==> config.mk <==
export PLATFORM = asap7
export DESIGN_NAME = cc_bus_scheduler
export DESIGN_NICKNAME = d
export VERILOG_FILES = /design/src/rtl/cc_bus_scheduler.sv
export SDC_FILE = /design/constraint.sdc
export NUM_CORES = 1
export LEC_CHECK = 0
export ABC_AREA = 1
export CAP_MARGIN = 10
export CORE_UTILIZATION = 25
export CORNER = BC
export CTS_CLUSTER_DIAMETER = 25
export DETAILED_ROUTE_END_ITERATION = 6
export DONT_BUFFER_PORTS = 1
export GPL_TIMING_DRIVEN = 0
export SLEW_MARGIN = 10
export SYNTH_ARGS = -nofsm -noshare
export SYNTH_HDL_FRONTEND = slang
export SYNTH_SLANG_ARGS = --single-unit
==> constraint.sdc <==
# times in ps, capacitances in fF
create_clock -name CC_BUS_SCHEDULER_CLOCK_50 -period 260 [get_ports CC_BUS_SCHEDULER_CLOCK_50]
set_clock_uncertainty 20 [all_clocks]
set_input_delay 52 -clock CC_BUS_SCHEDULER_CLOCK_50 [delete_from_list [all_inputs] [get_ports CC_BUS_SCHEDULER_CLOCK_50]]
set_output_delay 52 -clock CC_BUS_SCHEDULER_CLOCK_50 [all_outputs]
set_load 1 [all_outputs]
==> src/rtl/cc_bus_scheduler.sv <==
// cc_bus_scheduler: two-source bus arbiter between a register source and a
// control source. The winner owns the bus for a bounded burst, its code is
// latched for the whole ownership, and ties alternate between the sources.
// Every output is taken straight from a flop so the bus mux sees clean signals.

module cc_bus_scheduler #(
    parameter int DATAWIDTH_MUX_SELECTION_REG     = 5,
    parameter int DATAWIDTH_MUX_SELECTION_CONTROL = 6,
    // Legal range 1..15 so the 4-bit burst counter never wraps.
    parameter int MAX_BURST                       = 4
) (
    input  logic                                       CC_BUS_SCHEDULER_CLOCK_50,
    input  logic                                       CC_BUS_SCHEDULER_RESET_InLow,
    input  logic                                       CC_BUS_SCHEDULER_regReq_In,
    input  logic [DATAWIDTH_MUX_SELECTION_REG-1:0]     CC_BUS_SCHEDULER_regCode_InBUS,
    input  logic                                       CC_BUS_SCHEDULER_ctrlReq_In,
    input  logic [DATAWIDTH_MUX_SELECTION_CONTROL-1:0] CC_BUS_SCHEDULER_ctrlCode_InBUS,
    output logic                                       CC_BUS_SCHEDULER_regGrant_Out,
    output logic                                       CC_BUS_SCHEDULER_ctrlGrant_Out,
    output logic                                       CC_BUS_SCHEDULER_selector_Out,
    output logic [DATAWIDTH_MUX_SELECTION_REG-1:0]     CC_BUS_SCHEDULER_registro_OutBUS,
    output logic [DATAWIDTH_MUX_SELECTION_CONTROL-1:0] CC_BUS_SCHEDULER_control_OutBUS,
    output logic                                       CC_BUS_SCHEDULER_valid_Out,
    output logic                                       CC_BUS_SCHEDULER_codeError_Out
);

    localparam int RW = DATAWIDTH_MUX_SELECTION_REG;
    localparam int CW = DATAWIDTH_MUX_SELECTION_CONTROL;

    // Burst limit in the counter's own width.
    localparam logic [3:0] BURST_LIMIT = 4'(MAX_BURST);

    // Highest legal code value on either code bus.
    localparam logic [31:0] CODE_LEGAL_MAX = 32'd11;

    typedef enum logic [1:0] {
        IDLE     = 2'd0,
        REG_OWN  = 2'd1,
        CTRL_OWN = 2'd2
    } state_t;

    state_t          state_q,       state_d;
    logic [3:0]      count_q,       count_d;
    // 1 = the register source owned the bus most recently, 0 = control source.
    logic            lastOwnerReg_q, lastOwnerReg_d;

    logic            regGrant_q,    regGrant_d;
    logic            ctrlGrant_q,   ctrlGrant_d;
    logic            selector_q,    selector_d;
    logic [RW-1:0]   regCodeOut_q,  regCodeOut_d;
    logic [CW-1:0]   ctrlCodeOut_q, ctrlCodeOut_d;
    logic            valid_q,       valid_d;
    logic            codeError_q,   codeError_d;

    logic            pickReg;
    logic            pickCtrl;
    logic            regCodeBad;
    logic            ctrlCodeBad;
    logic            regRelease;
    logic            ctrlRelease;

    // Widened code comparison so the error check works for any bus width.
    always_comb begin
        regCodeBad  = (32'(CC_BUS_SCHEDULER_regCode_InBUS)  > CODE_LEGAL_MAX);
        ctrlCodeBad = (32'(CC_BUS_SCHEDULER_ctrlCode_InBUS) > CODE_LEGAL_MAX);
    end

    // Idle arbitration: a lone requester wins; on a tie the source that did not own last wins.
    always_comb begin
        pickReg  = CC_BUS_SCHEDULER_regReq_In &&
                   (!CC_BUS_SCHEDULER_ctrlReq_In || !lastOwnerReg_q);
        pickCtrl = CC_BUS_SCHEDULER_ctrlReq_In && !pickReg;
    end

    // An owner lets go when it drops its request or has used its full burst.
    always_comb begin
        regRelease  = !CC_BUS_SCHEDULER_regReq_In  || (count_q == BURST_LIMIT);
        ctrlRelease = !CC_BUS_SCHEDULER_ctrlReq_In || (count_q == BURST_LIMIT);
    end

    // Next-state and next-output logic; outputs fall back to the idle picture unless a branch keeps ownership.
    always_comb begin
        state_d        = state_q;
        count_d        = count_q;
        lastOwnerReg_d = lastOwnerReg_q;
        regGrant_d     = 1'b0;
        ctrlGrant_d    = 1'b0;
        valid_d        = 1'b0;
        codeError_d    = 1'b0;
        selector_d     = selector_q;
        regCodeOut_d   = '0;
        ctrlCodeOut_d  = '0;

        unique case (state_q)
            IDLE: begin
                count_d = 4'd0;
                if (pickReg) begin
                    state_d      = REG_OWN;
                    count_d      = 4'd1;
                    regGrant_d   = 1'b1;
                    valid_d      = 1'b1;
                    selector_d   = 1'b1;
                    regCodeOut_d = CC_BUS_SCHEDULER_regCode_InBUS;
                    codeError_d  = regCodeBad;
                end else if (pickCtrl) begin
                    state_d       = CTRL_OWN;
                    count_d       = 4'd1;
                    ctrlGrant_d   = 1'b1;
                    valid_d       = 1'b1;
                    selector_d    = 1'b0;
                    ctrlCodeOut_d = CC_BUS_SCHEDULER_ctrlCode_InBUS;
                    codeError_d   = ctrlCodeBad;
                end
            end

            REG_OWN: begin
                if (regRelease) begin
                    state_d        = IDLE;
                    count_d        = 4'd0;
                    lastOwnerReg_d = 1'b1;
                end else begin
                    count_d      = count_q + 4'd1;
                    regGrant_d   = 1'b1;
                    valid_d      = 1'b1;
                    selector_d   = 1'b1;
                    regCodeOut_d = regCodeOut_q;
                    codeError_d  = codeError_q;
                end
            end

            CTRL_OWN: begin
                if (ctrlRelease) begin
                    state_d        = IDLE;
                    count_d        = 4'd0;
                    lastOwnerReg_d = 1'b0;
                end else begin
                    count_d       = count_q + 4'd1;
                    ctrlGrant_d   = 1'b1;
                    valid_d       = 1'b1;
                    selector_d    = 1'b0;
                    ctrlCodeOut_d = ctrlCodeOut_q;
                    codeError_d   = codeError_q;
                end
            end

            default: begin
                state_d = IDLE;
                count_d = 4'd0;
            end
        endcase
    end

    // State, counter and output registers; reset clears everything and makes the register source win the first tie.
    always_ff @(posedge CC_BUS_SCHEDULER_CLOCK_50 or negedge CC_BUS_SCHEDULER_RESET_InLow) begin
        if (!CC_BUS_SCHEDULER_RESET_InLow) begin
            state_q        <= IDLE;
            count_q        <= 4'd0;
            lastOwnerReg_q <= 1'b0;
            regGrant_q     <= 1'b0;
            ctrlGrant_q    <= 1'b0;
            selector_q     <= 1'b0;
            regCodeOut_q   <= '0;
            ctrlCodeOut_q  <= '0;
            valid_q        <= 1'b0;
            codeError_q    <= 1'b0;
        end else begin
            state_q        <= state_d;
            count_q        <= count_d;
            lastOwnerReg_q <= lastOwnerReg_d;
            regGrant_q     <= regGrant_d;
            ctrlGrant_q    <= ctrlGrant_d;
            selector_q     <= selector_d;
            regCodeOut_q   <= regCodeOut_d;
            ctrlCodeOut_q  <= ctrlCodeOut_d;
            valid_q        <= valid_d;
            codeError_q    <= codeError_d;
        end
    end

    assign CC_BUS_SCHEDULER_regGrant_Out    = regGrant_q;
    assign CC_BUS_SCHEDULER_ctrlGrant_Out   = ctrlGrant_q;
    assign CC_BUS_SCHEDULER_selector_Out    = selector_q;
    assign CC_BUS_SCHEDULER_registro_OutBUS = regCodeOut_q;
    assign CC_BUS_SCHEDULER_control_OutBUS  = ctrlCodeOut_q;
    assign CC_BUS_SCHEDULER_valid_Out       = valid_q;
    assign CC_BUS_SCHEDULER_codeError_Out   = codeError_q;

endmodule

==> results of run 1 <==
==> final timing paths <==
check / from / end
max: count_q[0]$_DFF_PN0_ / count_q[2]$_DFF_PN0_
min: CC_BUS_SCHEDULER_regCode_InBUS[0] / CC_BUS_SCHEDULER_registro_OutBUS[0]$_DFFE_PN0P_
max reg2reg: count_q[0]$_DFF_PN0_ / count_q[2]$_DFF_PN0_
min reg2reg: lastOwnerReg_q$_DFFE_PN0P_ / lastOwnerReg_q$_DFFE_PN0P_
max in group asynchronous: CC_BUS_SCHEDULER_RESET_InLow / CC_BUS_SCHEDULER_valid_Out$_DFF_PN0_
min in group asynchronous: CC_BUS_SCHEDULER_RESET_InLow / CC_BUS_SCHEDULER_control_OutBUS[0]$_DFFE_PN0P_
==> report_power, final <==
| part | internal (uW) | switching (uW) | total, uW |
|---|---|---|---|
| Sequential | 166 | 27.6 | 194 |
| Clock | 18.5 | 44.9 | 63.4 |
| Combinational | 68.9 | 110 | 179 |
==> cell families after synthesis <==
family	count (synthesis)	synth area share, %
AOI/OAI and AO/OA	24	15.5
buffers and inverters	32	8.79
and+or+nand+nor	32	20.3
DFF	23	54.2
xor gates and xnor gates	1	0.996
other	1	0.272
==> area by class of cell <==
cell class | instances | area, um2
clock buffers | 3 | 0.219
multi-input cells | 57 | 5.92
inverters | 32 | 1.41
clock inverters | 1 | 0.0875
repair buffers | 11 | 0.802
flip-flops and latches | 23 | 8.72
fillers | 300 | 42.7
tie cells | 23 | 1.01
well taps | 58 | 1.69
==> cell usage after synthesis, drive strengths merged <==
library cell  number
NAND3              1
TIEHI              1
OR2                1
NOR3               1
AND2               4
NOR2              13
AO21              13
INV               32
OAI21              1
NAND2              8
AND3               4
AOI21              3
XOR2               1
OAI22              4
OA21               3
DFFASRHQN         23
==> critical path, delay by kind of cell (launching register included) <==
| family | cells | cell delay [ps] |
|---|---|---|
| flip-flops | 1 | 54 |
| AND/OR/NAND/NOR | 4 | 89 |
| AO/OA/AOI/OAI | 1 | 19 |
==> flip-flops by register name, summed over array words and instances, names as in the netlist <==
name	count
CC_BUS_SCHEDULER_control_OutBUS	6
CC_BUS_SCHEDULER_registro_OutBUS	5
count_q	4
state_q	2
CC_BUS_SCHEDULER_codeError_Out	1
CC_BUS_SCHEDULER_ctrlGrant_Out	1
CC_BUS_SCHEDULER_regGrant_Out	1
CC_BUS_SCHEDULER_selector_Out	1
CC_BUS_SCHEDULER_valid_Out	1
lastOwnerReg_q	1
==> per-layer routing <==
metal	up-vias	share of wire, %
M5	0	3.2
M2	532	40
M1	390	-
M3	61	44
M4	12	12
M7	-	0
M6	0	0
==> repair_timing <==
item	in CTS	in global routing
endpoints found under the hold margin	32	3
hold buffers	10	1
setup buffers	0	0
==> stage by stage <==
stage	instances	instance area [um2]	setup WS, ps	total power [uW]
floorplan	135	17.1	77.9	354
global placement	193	18.7	64.7	372
detailed placement	193	18.7	66.0	373
CTS	207	19.8	61.7	440
global route	208	19.9	52.4	455
finish	208	19.9	62.6	436
==> placed cells by master, fill, tap and decap left out, drive strengths merged <==
cell and instances:
OR2 1, OAI21 1, OA21 3, AND2 4, NOR3 1, NAND2 8, TIEHI 23, NAND3 1
BUF 14, AO21 13, INV 33, DFFASRHQN 23, AND3 4, OAI22 4, NOR2 13, XOR2 1
AOI21 3
==> run_results.csv, run 1 <==
group,metric,value,unit
detailed_routing,wl,279,um
global_route,busiest_layer,"M2",
timing,finalCritPeriodShare,75.9,%
timing,grt_setup_unrepaired,"no",
setup_path,critPathKind,"flip-flop to flip-flop",
detailed_routing,drcViolationCount,0,
power,p_per_area,21900,mW/mm2
floorplan,io-pin-count,31,
logic_synthesis,synthCells,113,
logic_synthesis,synth_top_area_share,54.2,%
clocking,ctsResizeCount,0,
final_layout,area_growth,23.4,%
floorplan,fp-row-count,29,
global_route,grt_util_m2,8.08,%
logic_synthesis,synthesis.area,16.1,um2
clocking,cts.sinks,23,
timing,tns,0,ps
timing,setup_viol,0,
setup_path,reg2reg_slack,63,ps
setup_path,crit_top_cell,"NAND2x2",
timing,timing.fmax,5.06,GHz
final_layout,utilization,31.7,%
logic_synthesis,ys_top_cells_by_area,"DFFASRHQNx1 54%, INVx1 8.4%, AO21x1 7.1%, NOR2x1 6.5%, OAI22x1 3.6%",
setup_path,startpoint_type,"flip-flop",
place,dp_hpwl,215,um
global_route,grt_util_m4,2.57,%
power,power.leakage,0.00768,uW
global_route,grt_use_total,3.71,%
setup_path,crit_chain,"AND2x4, AOI21x1, NAND2x2, NAND2x2, AND3x2",
final_layout,fin_nets,166,
clocking,clk_pin_slew_worst_paths,33,ps
final_layout,drive_gt1_share,20.7,%
place,portBuffers,0,
timing,slew_headroom,76.6,%
clocking,cts.root.buffer_cell,"BUFx2",
logic_synthesis,synth.avg_cell_area,0.142,um2
detailed_routing,first_pass_iters,2,
setup_path,cp-end-kind,"flip-flop",
detailed_routing,num_vias,995,
floorplan,core-area,62.6,um2
global_route,grt_pass1_wl,467,um
setup_path,reg2reg_depth,5,
final_layout,antenna_cells,0,
logic_synthesis,synth_largest_area_cell,"DFFASRHQNx1",
detailed_routing,wire_per_inst,1.34,um
detailed_routing,drt_iter0_drc,28,
timing,holdWs,1.82,ps
floorplan,die_x,10.0,um
global_route,grt_remaining_overflow,0,
setup_path,cp_data_required_time,264,ps
detailed_routing,viasPerCell,4.78,
global_route,grt_max_degree,24,
global_route,grtUsagem3,6.82,%
status,outcome,"finished clean",
timing,slew_viol_final,0,
job,drv_cap,0,
setup_path,cp_slowest_stage_delay,54,ps
floorplan,die_h,10.0,um
setup_path,path_max_fanout,8,
min_path,hold_path_depth,2,
timing,post-route-min-period,197,ps
logic_synthesis,synth_seq_cells,23,
setup_path,worstPathArrival,201,ps
detailed_routing,ant_nets,0,
timing,worst_pin_slew,74.8,ps
clocking,cts_buffers,3,
detailed_routing,route.m4.wl,33,um
clocking,clockBufferDepth,2,
timing,final_hold_viol_count,0,
global_route,grt_pass1_vias,1004,
clocking,clk_latency,37,ps
floorplan,initial_core_util,25.7,%
setup_path,critPathSlowestCell,"DFFASRHQNx1",
detailed_routing,wl_m3,123,um
place,place_congestion,0.504,
min_path,hold_path.class,"input port to flip-flop",
logic_synthesis,synth_warnings,1,
detailed_routing,drt-m2-wl,112,um
clocking,cts_htree_levels,1,
logic_synthesis,ys_types,21,
logic_synthesis,ys_seq_area_share,54.2,%
floorplan,die_area,100,um2
power,irDropWorstVdd,5.13,mV
clocking,cts_tree,"done",
Power figures use the tool's default switching activity.
==> run 2, diff against run 1 <==
==> constraint.sdc (replaced) <==
# times in ps, capacitances in fF
create_clock -name CC_BUS_SCHEDULER_CLOCK_50 -period 166 [get_ports CC_BUS_SCHEDULER_CLOCK_50]
set_clock_uncertainty 20 [all_clocks]
set_input_delay 33.2 -clock CC_BUS_SCHEDULER_CLOCK_50 [delete_from_list [all_inputs] [get_ports CC_BUS_SCHEDULER_CLOCK_50]]
set_output_delay 33.2 -clock CC_BUS_SCHEDULER_CLOCK_50 [all_outputs]
set_load 1 [all_outputs]
==> run 2 against run 1 <==
Compared with the run above:
- the flow now finishes with violations (negative setup slack)
- flip-flop and latch count did not move
- clock-buffer cell count rose by 1
- wire length rose by 14%
- clock power rose by 53%
- sequential power rose by 56%
- sequential share of layout area fell by 6.2 points
- via count rose by 18%
- highest routed layer unchanged
==> run_results.csv, run 2 (synthesis gave the netlist of run 1 again) <==
group,metric,value,unit
final_layout,area_growth,43.8,%
setup_path,cp_num_buf_inv,1,
power,design_power_total,768,uW
setup_path,worstPathArrival,177,ps
final_layout,layout_common_cells,"40 x BUFx2, 30 x INVx1, 23 x DFFASRHQNx1, 23 x TIEHIx1",
timing,slew_headroom,77.2,%
floorplan,die_area,100,um2
status,outcome,"complete, but fails checks",
detailed_routing,route.m4.wl,25,um
timing,timing.fmax,5.80,GHz
min_path,hold_path.class,"input port to flip-flop",
timing,setup_viol,12,
power,power.leakage,0.0104,uW
detailed_routing,viasPerCell,4.77,
setup_path,path_max_fanout,5,
clocking,clk_pin_slew_worst_paths,29,ps
final_layout,fin_nets,205,
setup_path,r2r_start,"count_q[3]$_DFF_PN0_",
power,p_clk_share,12.6,%
power,p_per_area,33200,mW/mm2
place,place_inst,193,
setup_path,startpoint_type,"flip-flop",
floorplan,core-area,62.6,um2
detailed_routing,first_pass_iters,3,
detailed_routing,wl_m3,155,um
global_route,grt_pass1_wl,539,um
clocking,clockBufferDepth,2,
clocking,cts_htree_levels,1,
setup_path,cp-end-kind,"flip-flop",
final_layout,regArea,8.72,um2
global_route,grt_max_degree,24,
setup_path,critPathKind,"flip-flop to flip-flop",
clocking,cts_buffers,3,
setup_path,cp_slowest_stage_delay,50,ps
detailed_routing,wire_per_inst,1.29,um
clocking,cts_tree,"done",
power,p_seq_share,39.3,%
detailed_routing,drt_iter0_drc,30,
floorplan,initial_core_util,25.7,%
min_path,hp-start,"CC_BUS_SCHEDULER_regReq_In",
detailed_routing,num_vias,1177,
setup_path,critPathSlowestCell,"DFFASRHQNx1",
clocking,cts.sinks,23,
global_route,grt_pass1_vias,1215,
floorplan,die_h,10.0,um
setup_path,crit_chain,"INVx2, NOR2x2, AOI21x1, NAND2x2, NAND2x2, AND3x2",
setup_path,reg2reg_slack,-7,ps
timing,finalCritPeriodShare,104,%
timing,slew_viol_final,0,
detailed_routing,wl,318,um
detailed_routing,drcViolationCount,0,
final_layout,antenna_cells,0,
detailed_routing,ant_nets,0,
floorplan,io-pin-count,31,
power,p_switching,306,uW
min_path,hold_end,"CC_BUS_SCHEDULER_registro_OutBUS[4]$_DFFE_PN0P_",
global_route,grt_use_total,4.20,%
setup_path,cp_data_required_time,170,ps
power,power.internal,462,uW
final_layout,multi_input_area,6.09,um2
power,combPwrFrac,48.1,%
final_layout,fillers,314,
timing,post-route-min-period,173,ps
final_layout,fin_cells,247,
power,irDropWorstVdd,5.53,mV
power,switching_share,39.8,%
status,violations,"negative setup slack",
setup_path,regToRegEndpoint,"count_q[1]$_DFF_PN0_",
final_layout,drive_gt1_share,39.2,%
timing,grt_setup_unrepaired,"yes",
floorplan,fp-row-count,29,
floorplan,die_x,10.0,um
final_layout,final_common_cell,"BUFx2",
final_layout,largest_register_ffs,6,
setup_path,crit_family,"simple AND/OR/NAND/NOR gates",
place,dp_hpwl,213,um
setup_path,crit_top_cell,"NAND2x2",
global_route,grt_remaining_overflow,0,
timing,final_hold_viol_count,0,
min_path,hold_path_depth,3,
job,drv_cap,0,
timing,timing.final.ws_setup,-6.52,ps
timing,worst_pin_slew,72.9,ps
detailed_routing,drt-m2-wl,122,um
setup_path,reg2reg_depth,6,
place,portBuffers,0,
place,place_congestion,0.513,
clocking,cts.root.buffer_cell,"BUFx2",
setup_path,crit_cells,6,
clocking,clk_latency,36,ps
[run 2: cell types whose count changed in the layout (fill, tap and decap cells not counted)]
| cell | previous run | this run |
|---|---|---|
| INVx2 | 1 | 2 |
| BUFx6f | 0 | 1 |
| INVx4 | 1 | 0 |
| NOR2x2 | 1 | 4 |
| BUFx3 | 0 | 13 |
| INVx1 | 31 | 30 |
| BUFx2 | 14 | 40 |
| NOR2x1 | 12 | 9 |
[run 2: how the worst max path moves through the flow]
stage                                 startpoint                                         end  slack (ps)
after floorplan             count_q[0]$_DFF_PN0_                        count_q[1]$_DFF_PN0_          -9
after global placement      count_q[0]$_DFF_PN0_                        count_q[1]$_DFF_PN0_         -19
after detailed placement    count_q[0]$_DFF_PN0_                        count_q[1]$_DFF_PN0_         -19
after CTS                 state_q[1]$_DFFE_PN0P_  CC_BUS_SCHEDULER_codeError_Out$_DFFE_PN0P_          -5
after global routing        count_q[3]$_DFF_PN0_                        count_q[1]$_DFF_PN0_          -9
final                       count_q[3]$_DFF_PN0_                        count_q[1]$_DFF_PN0_          -7
[run 2: per-stage QoR]
stage               hold slack, ps  instance area (um2)  TNS (ps)  setup slack [ps]  util (%)
floorplan                    -3.70                 17.1     -29.6             -8.71         -
global placement             -3.13                 18.7     -99.2             -18.9      30.0
detailed placement           -3.18                 18.7     -97.9             -19.3      30.0
CTS                           1.85                 22.7     -25.2             -4.75      36.2
global route                  1.44                 23.1     -89.1             -8.77      37.0
finish                        1.33                 23.1     -35.1             -6.52      37.0
[run 2: layout make-up]
type	instances	share of cell area, %
multi-input cells	57	26.3
well taps	58	7.31
tie cells	23	4.35
flip-flops and latches	23	37.7
repair buffers	50	16.9
clock buffers	4	1.26
inverters	32	6.18
[run 2: tightest hold or removal path: stages]
cell,delay (ps)
OA21x2,12
NAND2x1,18
OAI22x1,9
[run 2: repair_timing]
| item | 4_1_cts | 5_1_grt |
|---|---|---|
| setup endpoints to repair | 17 | 20 |
| cloned | 0 | 0 |
| hold endpoints to repair | 37 | 0 |
| setup buffers | 10 | 4 |
| pin swaps | 5 | 8 |
| hold buffers | 36 | 0 |
| gates resized for setup | 1 | 3 |
[run 2: per-layer routing]
metal	vias up	share of wire, %	GRT usage [%]
M7	-	0	0
M2	640	38	9.07
M4	18	7.9	1.59
M3	51	49	8.39
M5	0	4.4	1.45
M6	0	0	0
M1	468	-	-
[run 2: power by group through the flow]
stage | Clock [uW] | Sequential [uW] | Combinational (uW)
5_1_grt | 102 | 306 | 390
3_3_place_gp | 0 | 310 | 272
2_1_floorplan | 0 | 305 | 249
3_5_place_dp | 0 | 310 | 273
6_report | 96.9 | 302 | 369
4_1_cts | 97.9 | 302 | 351
==> run 3, diff against run 2 <==
--- a/config.mk
+++ b/config.mk
@@ -13,6 +13,7 @@
 export DETAILED_ROUTE_END_ITERATION = 6
 export DONT_BUFFER_PORTS = 1
 export GPL_TIMING_DRIVEN = 0
+export SETUP_SLACK_MARGIN = 30.0
 export SLEW_MARGIN = 10
 export SYNTH_ARGS = -nofsm -noshare
 export SYNTH_HDL_FRONTEND = slang
==> run 3 against run 2 <==
Compared with the run above:
- first-iteration DRC count is 30% lower
- die area stayed put
- total power is 8.6% higher
- critical path depth stayed put
- largest power group unchanged
- largest cell class unchanged
- highest routed layer unchanged
- clock power is 2.2% higher
- the flow still finishes with violations (negative setup slack)
- final cell count is 4.9% higher
- clock-buffer cell count is 1 lower
==> run_results.csv, run 3 (synthesis gave the netlist of run 1 again) <==
group,metric,value,unit
status,outcome,"complete, but fails checks",
status,violations,"negative setup slack",
power,switching_share,40.7,%
clocking,clk_latency,37,ps
power,p_seq_share,35.7,%
power,p_clk_share,11.9,%
floorplan,fp-row-count,29,
floorplan,die_h,10.0,um
clocking,cts.root.buffer_cell,"BUFx2",
clocking,cts_tree,"done",
detailed_routing,wl_m3,176,um
global_route,grt_max_degree,24,
setup_path,critPathSlowestCell,"DFFASRHQNx1",
global_route,grt_pass1_wl,546,um
setup_path,cp_data_required_time,170,ps
timing,worst_pin_slew,72.6,ps
power,power.internal,494,uW
setup_path,critPathKind,"flip-flop to flip-flop",
detailed_routing,drt_iter0_drc,21,
final_layout,regArea,8.72,um2
place,place_congestion,0.499,
setup_path,startpoint_type,"flip-flop",
final_layout,fin_nets,217,
final_layout,multi_input_area,6.55,um2
detailed_routing,drcViolationCount,0,
setup_path,path_max_fanout,4,
setup_path,worstPathArrival,177,ps
power,design_power_total,834,uW
place,portBuffers,0,
place,dp_hpwl,218,um
timing,timing.final.ws_setup,-7.28,ps
detailed_routing,wire_per_inst,1.37,um
job,drv_cap,0,
global_route,grt_pass1_vias,1262,
clocking,cts_htree_levels,1,
clocking,cts.sinks,23,
timing,slew_headroom,77.3,%
final_layout,antenna_cells,0,
detailed_routing,drt-m2-wl,130,um
final_layout,final_common_cell,"BUFx2",
timing,timing.fmax,5.77,GHz
timing,setup_viol,13,
global_route,grt_use_total,4.37,%
final_layout,fillers,327,
floorplan,die_area,100,um2
floorplan,initial_core_util,25.7,%
detailed_routing,viasPerCell,4.81,
detailed_routing,num_vias,1246,
power,power.leakage,0.0125,uW
timing,tns,-58.1,ps
detailed_routing,route.m4.wl,37,um
floorplan,die_x,10.0,um
clocking,clockBufferDepth,2,
power,p_switching,340,uW
final_layout,largest_register_ffs,6,
detailed_routing,wl,354,um
setup_path,cp-end-kind,"flip-flop",
detailed_routing,first_pass_iters,3,
final_layout,drive_gt1_share,47.8,%
detailed_routing,ant_nets,0,
global_route,grt_remaining_overflow,0,
timing,final_hold_viol_count,0,
final_layout,layout_common_cells,"39 x BUFx2, 25 x INVx1, 23 x DFFASRHQNx1, 23 x TIEHIx1, 23 x BUFx3",
min_path,hold_path.class,"input port to flip-flop",
power,p_per_area,33500,mW/mm2
timing,slew_viol_final,0,
timing,post-route-min-period,173,ps
power,combPwrFrac,52.4,%
setup_path,crit_chain,"INVx1, NOR2x1, NAND2x2, BUFx6f, NAND3x2, OAI21x1",
final_layout,area_growth,54.4,%
floorplan,io-pin-count,31,
timing,finalCritPeriodShare,104,%
clocking,clk_pin_slew_worst_paths,33,ps
timing,grt_setup_unrepaired,"yes",
floorplan,core-area,62.6,um2
setup_path,cp_slowest_stage_delay,53,ps
power,irDropWorstVdd,6.96,mV
clocking,cts_buffers,3,
final_layout,utilization,39.7,%
==> run 3: worst paths after layout <==
| path | depth (start not counted) | endpoint | slack [ps] | start |
|---|---|---|---|---|
| max | 6 | CC_BUS_SCHEDULER_selector_Out$_DFFE_PN0P_ | -7 | state_q[1]$_DFFE_PN0P_ |
| min | 4 | CC_BUS_SCHEDULER_codeError_Out$_DFFE_PN0P_ | 3 | CC_BUS_SCHEDULER_ctrlCode_InBUS[5] |
| max reg2reg | 6 | CC_BUS_SCHEDULER_selector_Out$_DFFE_PN0P_ | -7 | state_q[1]$_DFFE_PN0P_ |
| min reg2reg | 1 | lastOwnerReg_q$_DFFE_PN0P_ | 20 | lastOwnerReg_q$_DFFE_PN0P_ |
| max in group asynchronous | 3 | state_q[0]$_DFFE_PN0P_ | 102 | CC_BUS_SCHEDULER_RESET_InLow |
| min in group asynchronous | 3 | CC_BUS_SCHEDULER_registro_OutBUS[3]$_DFFE_PN0P_ | 6 | CC_BUS_SCHEDULER_RESET_InLow |
==> run 3: timing repair <==
item / CTS / global route
hold endpoints to repair: 37 / 0
setup endpoints to repair: 39 / 39
pin swaps: 9 / 12
resized for setup: 3 / 11
hold buffers: 36 / 0
setup buffers: 21 / 5
==> run 3: through the flow <==
stage	instances	hold slack, ps	setup WS, ps	cell area [um2]
5_1_grt	259	2.51	-12.1	24.9
4_1_cts	254	1.29	-7.27	24.0
3_3_place_gp	193	-2.85	-18.4	19.0
6_report	259	3.03	-7.28	24.9
3_5_place_dp	193	-2.85	-18.8	19.0
2_1_floorplan	135	-3.70	-8.19	17.3
==> run 3: final cells by class <==
type | count | area share (%)
sequential | 23 | 35.1
multi-input combinational | 57 | 26.3
timing repair buffer | 62 | 20.4
tap | 58 | 6.80
inverter | 32 | 6.10
tie | 23 | 4.05
clock buffer | 3 | 0.880
clock inverter | 1 | 0.352
==> run 3: critical path: cells and delay by family, from the launching register on <==
| kind | cells | cell delay [ps] |
|---|---|---|
| DFF | 1 | 53 |
| and+or+nand+nor | 3 | 44 |
| buffers and inverters | 2 | 34 |
| AOI/OAI and AO/OA | 1 | 9 |
==> run 3: metal layers <==
metal | part of all wire, % | GRT usage (%)
M7 | 0 | 0
M5 | 2.8 | 0.851
M2 | 37 | 8.68
M4 | 10 | 2.57
M3 | 50 | 9.15
M6 | 0 | 0
==> run 3: power by group through the flow <==
stage	clock network (uW)	logic (uW)	registers, uW
finish	99.0	437	297
global route	106	458	300
CTS	102	406	298
detailed placement	0	286	310
global placement	0	285	309
floorplan	0	262	305
